File: config.mk
export PLATFORM = ihp-sg13g2
export DESIGN_NAME = net_div_sched
export DESIGN_NICKNAME = d
export VERILOG_FILES = /design/src/rtl/net_div_pkg.sv /design/src/rtl/net_rr_arb.sv /design/src/rtl/net_div_sched.sv
export SDC_FILE = /design/constraint.sdc
export NUM_CORES = 1
export LEC_CHECK = 0
export ABC_AREA = 1
export BUFFER_PORTS_ARGS = -buffer_cell sg13g2_buf_2
export CORE_MARGIN = 35
export CORE_UTILIZATION = 30
export DETAILED_ROUTE_END_ITERATION = 6
export SLEW_MARGIN = 20
export SYNTH_ARGS = -nofsm -noshare
export SYNTH_HDL_FRONTEND = slang
export SYNTH_SLANG_ARGS = --single-unit
File: constraint.sdc
create_clock -name clk_i -period 7.9 [get_ports clk_i]
set_clock_uncertainty 0.2 [all_clocks]
set_input_delay 0.79 -clock clk_i [delete_from_list [all_inputs] [get_ports clk_i]]
set_output_delay 0.79 -clock clk_i [all_outputs]
set_load 0.01 [all_outputs]
File: src/rtl/net_div_pkg.sv
// net_div_pkg: shared types and constants for the divider scheduler.
//   sched_state_e - scheduler FSM states
//   res_flags_t   - per-slot status flags
//   DBZ_QUOT_BIT  - fill bit replicated to form the divide-by-zero quotient
package net_div_pkg;

    typedef enum logic [1:0] {
        IDLE  = 2'd0,
        ISSUE = 2'd1,
        WAIT  = 2'd2
    } sched_state_e;

    typedef struct packed {
        logic dbz;
        logic tmo;
    } res_flags_t;

    // Divide-by-zero quotient is all ones at whatever width the block uses.
    localparam logic DBZ_QUOT_BIT = 1'b1;

endpackage

File: src/rtl/net_rr_arb.sv
// net_rr_arb: round-robin arbiter, purely combinational.
//   req        - request vector
//   last_grant - index granted last time; search starts one above it
//   grant      - one-hot grant
//   valid      - any request granted
module net_rr_arb #(
    parameter  int N_REQ = 4,
    localparam int IW    = (N_REQ > 1) ? $clog2(N_REQ) : 1
) (
    input  logic [N_REQ-1:0] req,
    input  logic [IW-1:0]    last_grant,
    output logic [N_REQ-1:0] grant,
    output logic             valid
);

    always_comb begin
        logic [IW-1:0] idx;
        grant = '0;
        valid = 1'b0;
        idx   = '0;
        // Walk the requesters in rotated order; the first hit wins.
        for (int k = 0; k < N_REQ; k++) begin
            idx = IW'((int'(last_grant) + 1 + k) % N_REQ);
            if (!valid && req[idx]) begin
                grant[idx] = 1'b1;
                valid      = 1'b1;
            end
        end
    end

endmodule

File: src/rtl/net_div_sched.sv
// net_div_sched: shares one multi-cycle divider among N_REQ requesters.
// Each requester owns one result slot; a requester is only served while its
// slot is empty, so at most one result per requester is ever in flight.
//   clk_i, rst_i          - clock, async active-high reset
//   req_valid_i/ready_o   - per-requester request / one-hot accept strobe
//   req_a_i, req_b_i      - packed dividends / divisors, requester i at [i*DW +: DW]
//   res_valid_o, res_ack_i- per-slot full flag / consume strobe
//   res_quot_o, res_rem_o - per-slot quotient / remainder
//   res_dbz_o, res_tmo_o  - per-slot divide-by-zero / timeout flags
//   div_*                 - divider handshake: start/ready to launch, end to finish
//   busy_o                - FSM not idle
//   err_tmo_o             - sticky: a divider operation ever timed out
module net_div_sched
    import net_div_pkg::*;
#(
    parameter int N_REQ = 4,
    parameter int DW    = 32,
    parameter int TMO   = 64
) (
    input  logic                clk_i,
    input  logic                rst_i,
    input  logic [N_REQ-1:0]    req_valid_i,
    output logic [N_REQ-1:0]    req_ready_o,
    input  logic [N_REQ*DW-1:0] req_a_i,
    input  logic [N_REQ*DW-1:0] req_b_i,
    output logic [N_REQ-1:0]    res_valid_o,
    input  logic [N_REQ-1:0]    res_ack_i,
    output logic [N_REQ*DW-1:0] res_quot_o,
    output logic [N_REQ*DW-1:0] res_rem_o,
    output logic [N_REQ-1:0]    res_dbz_o,
    output logic [N_REQ-1:0]    res_tmo_o,
    output logic                div_start_o,
    output logic [DW-1:0]       div_a_o,
    output logic [DW-1:0]       div_b_o,
    input  logic                div_ready_i,
    input  logic                div_end_i,
    input  logic [DW-1:0]       div_quot_i,
    input  logic [DW-1:0]       div_rem_i,
    output logic                busy_o,
    output logic                err_tmo_o
);

    localparam int IW = (N_REQ > 1) ? $clog2(N_REQ) : 1;
    localparam int CW = (TMO > 1) ? $clog2(TMO) : 1;

    sched_state_e state_q, state_d;

    logic [IW-1:0] last_grant_q;
    logic [IW-1:0] id_q;
    logic [DW-1:0] a_q, b_q;
    logic [CW-1:0] cnt_q;
    logic          err_tmo_q;

    // Result slots
    logic       [N_REQ-1:0]         slot_vld;
    logic       [N_REQ-1:0][DW-1:0] slot_quot;
    logic       [N_REQ-1:0][DW-1:0] slot_rem;
    res_flags_t [N_REQ-1:0]         slot_flags;

    // Arbitration
    logic [N_REQ-1:0] arb_req, arb_gnt;
    logic             arb_vld;
    logic [IW-1:0]    gnt_id;
    logic [DW-1:0]    gnt_a, gnt_b;

    // FSM-generated controls
    logic          take_grant;
    logic          cnt_clr, cnt_inc, set_tmo;
    logic          wr_en;
    logic [IW-1:0] wr_id;
    logic [DW-1:0] wr_quot, wr_rem;
    res_flags_t    wr_flags;

    // Requests are only considered in IDLE and never while reset is held,
    // which keeps req_ready_o low during reset even with requests pending.
    assign arb_req = (state_q == IDLE && !rst_i) ? (req_valid_i & ~slot_vld) : '0;

    net_rr_arb #(.N_REQ(N_REQ)) u_arb (
        .req        (arb_req),
        .last_grant (last_grant_q),
        .grant      (arb_gnt),
        .valid      (arb_vld)
    );

    always_comb begin
        gnt_id = '0;
        for (int i = 0; i < N_REQ; i++) begin
            if (arb_gnt[i]) gnt_id = IW'(i);
        end
    end

    assign gnt_a = req_a_i[int'(gnt_id)*DW +: DW];
    assign gnt_b = req_b_i[int'(gnt_id)*DW +: DW];

    // ------------------------------------------------------------------
    // FSM
    // ------------------------------------------------------------------
    always_ff @(posedge clk_i or posedge rst_i) begin
        if (rst_i) state_q <= IDLE;
        else       state_q <= state_d;
    end

    always_comb begin
        state_d     = state_q;
        div_start_o = 1'b0;
        take_grant  = 1'b0;
        cnt_clr     = 1'b0;
        cnt_inc     = 1'b0;
        set_tmo     = 1'b0;
        wr_en       = 1'b0;
        wr_id       = id_q;
        wr_quot     = '0;
        wr_rem      = '0;
        wr_flags    = '0;
        case (state_q)
            IDLE: begin
                if (arb_vld) begin
                    take_grant = 1'b1;
                    if (gnt_b == '0) begin
                        // Divide by zero is answered locally; divider stays idle.
                        wr_en        = 1'b1;
                        wr_id        = gnt_id;
                        wr_quot      = {DW{DBZ_QUOT_BIT}};
                        wr_rem       = gnt_a;
                        wr_flags.dbz = 1'b1;
                    end else begin
                        state_d = ISSUE;
                    end
                end
            end
            ISSUE: begin
                div_start_o = div_ready_i;
                if (div_ready_i) begin
                    state_d = WAIT;
                    cnt_clr = 1'b1;
                end
            end
            WAIT: begin
                if (div_end_i) begin
                    wr_en   = 1'b1;
                    wr_quot = div_quot_i;
                    wr_rem  = div_rem_i;
                    state_d = IDLE;
                end else if (cnt_q == CW'(TMO - 1)) begin
                    wr_en        = 1'b1;
                    wr_flags.tmo = 1'b1;
                    set_tmo      = 1'b1;
                    state_d      = IDLE;
                end else begin
                    cnt_inc = 1'b1;
                end
            end
            default: state_d = IDLE;
        endcase
    end

    // ------------------------------------------------------------------
    // Operation registers
    // ------------------------------------------------------------------
    always_ff @(posedge clk_i or posedge rst_i) begin
        if (rst_i) begin
            last_grant_q <= IW'(N_REQ - 1);
            id_q         <= '0;
            a_q          <= '0;
            b_q          <= '0;
            cnt_q        <= '0;
            err_tmo_q    <= 1'b0;
        end else begin
            if (take_grant) begin
                last_grant_q <= gnt_id;
                id_q         <= gnt_id;
                a_q          <= gnt_a;
                b_q          <= gnt_b;
            end
            if (cnt_clr)      cnt_q <= '0;
            else if (cnt_inc) cnt_q <= cnt_q + CW'(1);
            if (set_tmo) err_tmo_q <= 1'b1;
        end
    end

    // ------------------------------------------------------------------
    // Result slots. A write only ever targets an empty slot (eligibility
    // requires it), so write and ack never collide on the same slot.
    // ------------------------------------------------------------------
    always_ff @(posedge clk_i or posedge rst_i) begin
        if (rst_i) begin
            slot_vld   <= '0;
            slot_quot  <= '0;
            slot_rem   <= '0;
            slot_flags <= '0;
        end else begin
            for (int i = 0; i < N_REQ; i++) begin
                if (wr_en && wr_id == IW'(i)) begin
                    slot_vld[i]   <= 1'b1;
                    slot_quot[i]  <= wr_quot;
                    slot_rem[i]   <= wr_rem;
                    slot_flags[i] <= wr_flags;
                end else if (res_ack_i[i] && slot_vld[i]) begin
                    slot_vld[i] <= 1'b0;
                end
            end
        end
    end

    always_comb begin
        res_dbz_o = '0;
        res_tmo_o = '0;
        for (int i = 0; i < N_REQ; i++) begin
            res_dbz_o[i] = slot_flags[i].dbz;
            res_tmo_o[i] = slot_flags[i].tmo;
        end
    end

    assign req_ready_o = arb_gnt;
    assign res_valid_o = slot_vld;
    assign res_quot_o  = slot_quot;
    assign res_rem_o   = slot_rem;
    assign div_a_o     = a_q;
    assign div_b_o     = b_q;
    assign busy_o      = (state_q != IDLE);
    assign err_tmo_o   = err_tmo_q;

endmodule

; After elaboration in Yosys (flattened, before gate mapping)
; Cells that the tools add are included.
; Widths: inputs -> output; s select.
[totals]
out_inout_bits = 339
wordCells = 158
in_bits = 332
register_bits = 345
[classes]
n_eq_ne = 10
order_cmp = 8
n_reduce_logical = 30
n_shift = 2
mux = 71
add_sub_neg = 5
bitwise = 5
[ops]
columns = operator, n
row1 = $shiftx 128x8->32, 2
row2 = $mux 32, 6
row3 = $pmux 32 s2, 2
row4 = $mux 1, 36
row5 = $logic_not 32->1, 1
row6 = $mux 2, 10
row7 = $mux 4, 5
row8 = $logic_and 1x1->1, 16
row9 = $lt 2x3->1 const B, 4
row10 = $mux 6, 2
row11 = $or 4x4->4, 3
row12 = $reduce_bool 2->1, 6
row13 = $bmux 1 s2, 4
row14 = $demux 1 s2, 4
row15 = $ge 2x1->1 const B, 4
row16 = $add 6x1->6 const B, 1
row17 = $eq 2x2->1 const B, 3
row18 = $eq 6x6->1 const B, 1
row19 = $ne 2x2->1 const B, 3
row20 = $pmux 2 s3, 1
row21 = $add 2x1->2 const B, 2
row22 = $add 2x2->2 const B, 2
row23 = $and 4x4->4, 1
row24 = $eq 2x1->1 const B, 2
row25 = 6 further kinds, 10

; Longest topological paths before layout
[logic_depth]
ltp_word = 26
ltp_mapped = 33
ltp_nobuf = 27

; Cells and area by module
; A second synthesis with hierarchy kept.
[unflattened]
cells_unflattened = 2118
hier_area_um2 = 32396.1
[by_module_without_submodules]
columns = mod, seq_area_each_um2, cells_each, area_per_inst_um2, n_inst
row1 = net_div_sched, 16901.1, 2038, 31704.8, 1
row2 = net_rr_arb, 0.0, 80, 691.3, 1

; Worst setup path before layout
; No wires, ideal clock.
[synth_path]
kind = input -> register
start = in rst_i
end = reg slot_quot (netlist bit res_quot_o[42])
slack_ns = -0.779
path_buffers = 6
cell_stages = 30
setup_ns = 0.118
arrival_ns = 8.361
path_cell_list = inv_1 -> nand3_1 -> nand2_2 -> nand2_2 -> nand2_1 -> nand2_2 -> nand2_2 -> nor2_1 -> nor2_1 -> nand2_1 -> nor2_2 -> buf_8 -> nand2_2 -> inv_4 -> buf_8 -> nand3_1 -> nand2_1 -> nand2_1 -> nor2_2 -> nand2_2 -> nor2_2 -> nand3_1 -> buf_4 -> nand2_2 -> nor2b_2 -> buf_8 -> buf_16 -> buf_16 -> nand3_1 -> nand2_1
[synth_between]
elab_chain_cells = 25
word_cells_on_any_way = 44
classes_between = 1 x eq/ne / 1 x shift / 29 x mux / 3 x bitwise / 10 x reduce/logical
[synth_rtl]
columns = item, line
row1 = "start, declared", net_div_sched.sv:21  ; input logic rst_i,
row2 = $logic_not 1->1 (no line) *, --
row3 = $logic_and 1x1->1 *, net_div_sched.sv:76  ; assign arb_req = (state_q == IDLE && !rst_i) ? (req_valid_i & ~slot_vld) : '0;
row4 = $mux 4 *, net_div_sched.sv:76
row5 = $bmux 1 s2, net_rr_arb.sv:24  ; if (!valid && req[idx]) begin
row6 = $mux 1 (not written as such), net_rr_arb.sv:24
row7 = $mux 1, net_rr_arb.sv:24
row8 = $logic_not 1->1, net_rr_arb.sv:24
row9 = $logic_and 1x1->1, net_rr_arb.sv:24
row10 = [... 8 more ...], --
row11 = $mux 2 (2 in series), net_div_sched.sv:88  ; if (arb_gnt[i]) gnt_id = IW'(i);
row12 = $shiftx 128x8->32, net_div_sched.sv:93  ; assign gnt_b = req_b_i[int'(gnt_id)*DW +: DW];
row13 = $logic_not 32->1, net_div_sched.sv:119  ; if (gnt_b == '0) begin
row14 = $mux 2, net_div_sched.sv:119
row15 = $mux 2, net_div_sched.sv:117  ; if (arb_vld) begin
row16 = $mux 2, net_div_sched.sv:115  ; case (state_q)
row17 = $eq 2x1->1, net_div_sched.sv:193  ; if (wr_en && wr_id == IW'(i)) begin
row18 = $logic_and 1x1->1, net_div_sched.sv:193
row19 = "end signal, assigned by index", net_div_sched.sv:195  ; slot_quot[i] <= wr_quot;
row20 = "end, declared", net_div_sched.sv:56  ; logic [N_REQ-1:0][DW-1:0] slot_quot;
; Every way passes the cells marked *; elsewhere a longest branch is shown, timed or not. The select of a mux whose other input is x is not followed.
; A chain may end at the register's enable or synchronous reset.

; Worst setup path after layout
[layout_path]
start = in rst_i
end = reg slot_quot (netlist bit res_quot_o[63])
; The elaborated chain is that of the path after synthesis.

==> qor.yml <==
sta:
  tightest_slew_ns: 0.510
  fin_tns_setup_ns: 0
  finalCritPeriodShare_pct: 67.1
  hold_slack_ns: 0.0831
  slew_headroom_pct: 79.7
  rsz0062_at_grt: "no"
  hold_viol_final: 0
  fmax_mhz: 189
  drv_fanout: 0
  post-route-min-period_ns: 5.30
  finalSetupViolations: 0
  drv_slew: 0
  fin_ws_ns: 2.60
grt:
  grt_max_degree: 9
  antenna_found_initial: 0
  grt_overflow: 0
  grt_pass1_wl_mm: 163
  grt_use_total_pct: 9.11
  grt_pass1_vias: 18400
placed_design:
  dp_slack_ns: 2.35
  place_hpwl_mm: 105
  dpl_cell_area_um2: 38800
  dp_cells: 2968
  io_buffers: 670
  place.gp.congestion: 0.638
clock_tree:
  cts_root_buffer: "buf_16"
  cts_tree: "built"
  htree_levels: 3
  cts_repair_resize_count: 0
  cts_buffers: 53
  clock_latency_ns: 0.28
  clk_pin_slew_worst_paths_ns: 0.02
  cts_hold_buf: 0
  cts.sinks: 345
  clk_path_buf_depth: 3
  cts_setup_buffers: 0
final_layout:
  diodes: 0
  instances_no_fill: 3027
  fin_util_pct: 37.0
  regArea_um2: 16900
  nNetsFinal: 3355
  multi_input_area_um2: 13200
  finish.instance_area_um2: 41500
  area_growth_pct: 21.4
  fillers: 7281
  drive_above_1_share_pct: 26.4
routing:
  drc: 0
  drt-pass1-iter-count: 5
  viasPerCell: 5.95
  wire_per_inst_um: 39.9
  num_vias: 18000
  ant_nets: 0
  routed_wl_mm: 121
  drtIter0Drc: 1240
synth:
  yosys.area.top_type: "dfrbpq_1"
  synth-seq-cells: 345
  yosys-top-cells-area: "dfrbpq_1 (49%), nand2_1 (16%), nand3_1 (9.9%), buf_16 (2.9%), buf_8 (2.5%)"
  seq_area_frac_synth_pct: 49.5
  syn-instance-count: 2246
  synth_area_um2: 34200
  yosys_warnings: 1
  synth_top_area_share_pct: 49.5
  synth.avg_cell_area_um2: 15.2
  yosysUniqueCellTypes: 29
  syn_nets: 2578
flow_run:
  cap_violations: 0
pwr:
  power.switching_mw: 2.37
  p_leak_nw: 4650
  intPower_mw: 4.68
  ir_drop_mv: 5.13
  pwr-share-seq_pct: 40.1
  p_sw_share_pct: 33.6
  comb_power_share_pct: 37.0
  powerDensity_nw_per_um2: 170
  clockPowerShare_pct: 22.9
  p_total_mw: 7.05
floorplanning:
  fp-row-count: 88
  nWellTaps: 0
  ios: 671
  core_area_um2: 112000
  die_area_um2: 166000
  die_w_um: 408
  initial_core_util_pct: 30.4
  die_h_um: 408
worst_setup_path:
  r2r_slack_ns: 2.86
  cpMaxStageDelayCell: "buf_1"
  worstSetupEndpointType: "flip-flop"
  regToRegStartpoint: "last_grant_q[0]"
  reg2reg_to: "res_quot_o[63]"
  cpPeakStageDelay_ns: 0.27
  reg2reg_depth: 36
  path_class: "in -> reg"
  path_max_fanout: 8
  cp.required_ns: 7.87
  arrival_ns: 5.27
  crit_top_cell: "buf_1"
  start_kind: "input pin"
min_path:
  whs_endpoint: "res_rem_o[79]"
  hold_depth: 2
  hold_start: "res_rem_o[79]"
  min_path_type: "reg -> reg"
status:
  outcome: "finished, final reports clean"
-- worst max-delay path by stage --
stage	startpoint	end	slack, ns	cells after the start
detailed placement	rst_i	res_quot_o[63]	2.35	32
floorplan	rst_i	res_quot_o[42]	1.95	29
CTS	rst_i	res_quot_o[62]	2.69	32
global placement	rst_i	res_rem_o[31]	2.49	35
finish	rst_i	res_quot_o[63]	2.60	33
global route	rst_i	res_quot_o[63]	2.16	35
-- final cells by class --
class	instances	area share [%]
Clock buffer	58	6.34
Clock inverter	1	0.0131
Inverter	96	1.35
Multi-Input combinational cell	1573	31.9
Sequential cell	345	40.7
Timing Repair Buffer	954	19.6
-- synth_stat cells --
cell type,count
dfrbpq_1,345
nand2_1,760
nor2b_2,2
buf_4,38
a21oi_1,68
o21ai_1,70
nand3_1,373
a22oi_1,32
nand4_1,5
inv_4,1
and2_1,1
nor3_2,3
nor3_1,7
inv_2,3
nor2b_1,73
buf_2,47
a21o_1,2
buf_16,22
inv_8,2
nor2_2,20
nand2b_1,2
nor2_1,83
a21oi_2,1
buf_1,89
buf_8,36
mux2_1,32
nand2_2,37
or2_1,2
inv_1,90
-- worst max-delay path: cells and delay by family --
kind	cells	cell delay, ns
and+or+nand+nor	20	2.31
buffers and inverters	13	2.17
-- routing by layer --
| layer | GRT usage, % | part of all wire, % | up-vias | wire, µm |
|---|---|---|---|---|
| Metal3 | 14.9 | 45 | 514 | 54900 |
| Metal1 | - | - | 8985 | - |
| Metal4 | 0.218 | 3.5 | 2 | 4230 |
| Metal5 | 0 | 0.0017 | - | 2 |
| Metal2 | 22.0 | 51 | 8519 | 61700 |
-- flip-flops by register name, summed over array words and instances (netlist names), 4 cells and up --
name,flops
cnt_q,6
div_a_o,32
div_b_o,32
res_dbz_o,4
res_quot_o,128
res_rem_o,128
res_tmo_o,4
res_valid_o,4
-- kinds of logic (layout without fill, tap and decap cells) --
logic type	after synthesis	count (layout)	synth area share, %
and+or+nand+nor	1368	1368	32.3
DFF	345	345	49.5
buffers and inverters	328	1109	11.8
AOI/OAI and AO/OA	173	173	4.80
muxes	32	32	1.70
-- power by group through the flow --
stage	combinational [mW]	sequential (mW)	clock (mW)
floorplan	1.71	2.87	0
global placement	2.58	2.84	0
detailed placement	2.61	2.84	0
CTS	2.60	2.83	1.62
global route	2.89	2.84	1.69
finish	2.61	2.83	1.62
-- cell usage in the layout (no fill, tap or decap), types with 5 or more instances in the layout --
master    instances
nand2_1         760
buf_2           671
nand3_1         373
dfrbpq_1        345
buf_1           283
inv_1            90
nor2_1           83
nor2b_1          73
o21ai_1          70
a21oi_1          68
buf_16           58
nand2_2          37
a22oi_1          32
mux2_1           32
nor2_2           20
nor3_1            7
nand4_1           5
Power figures use the tool's default switching activity.
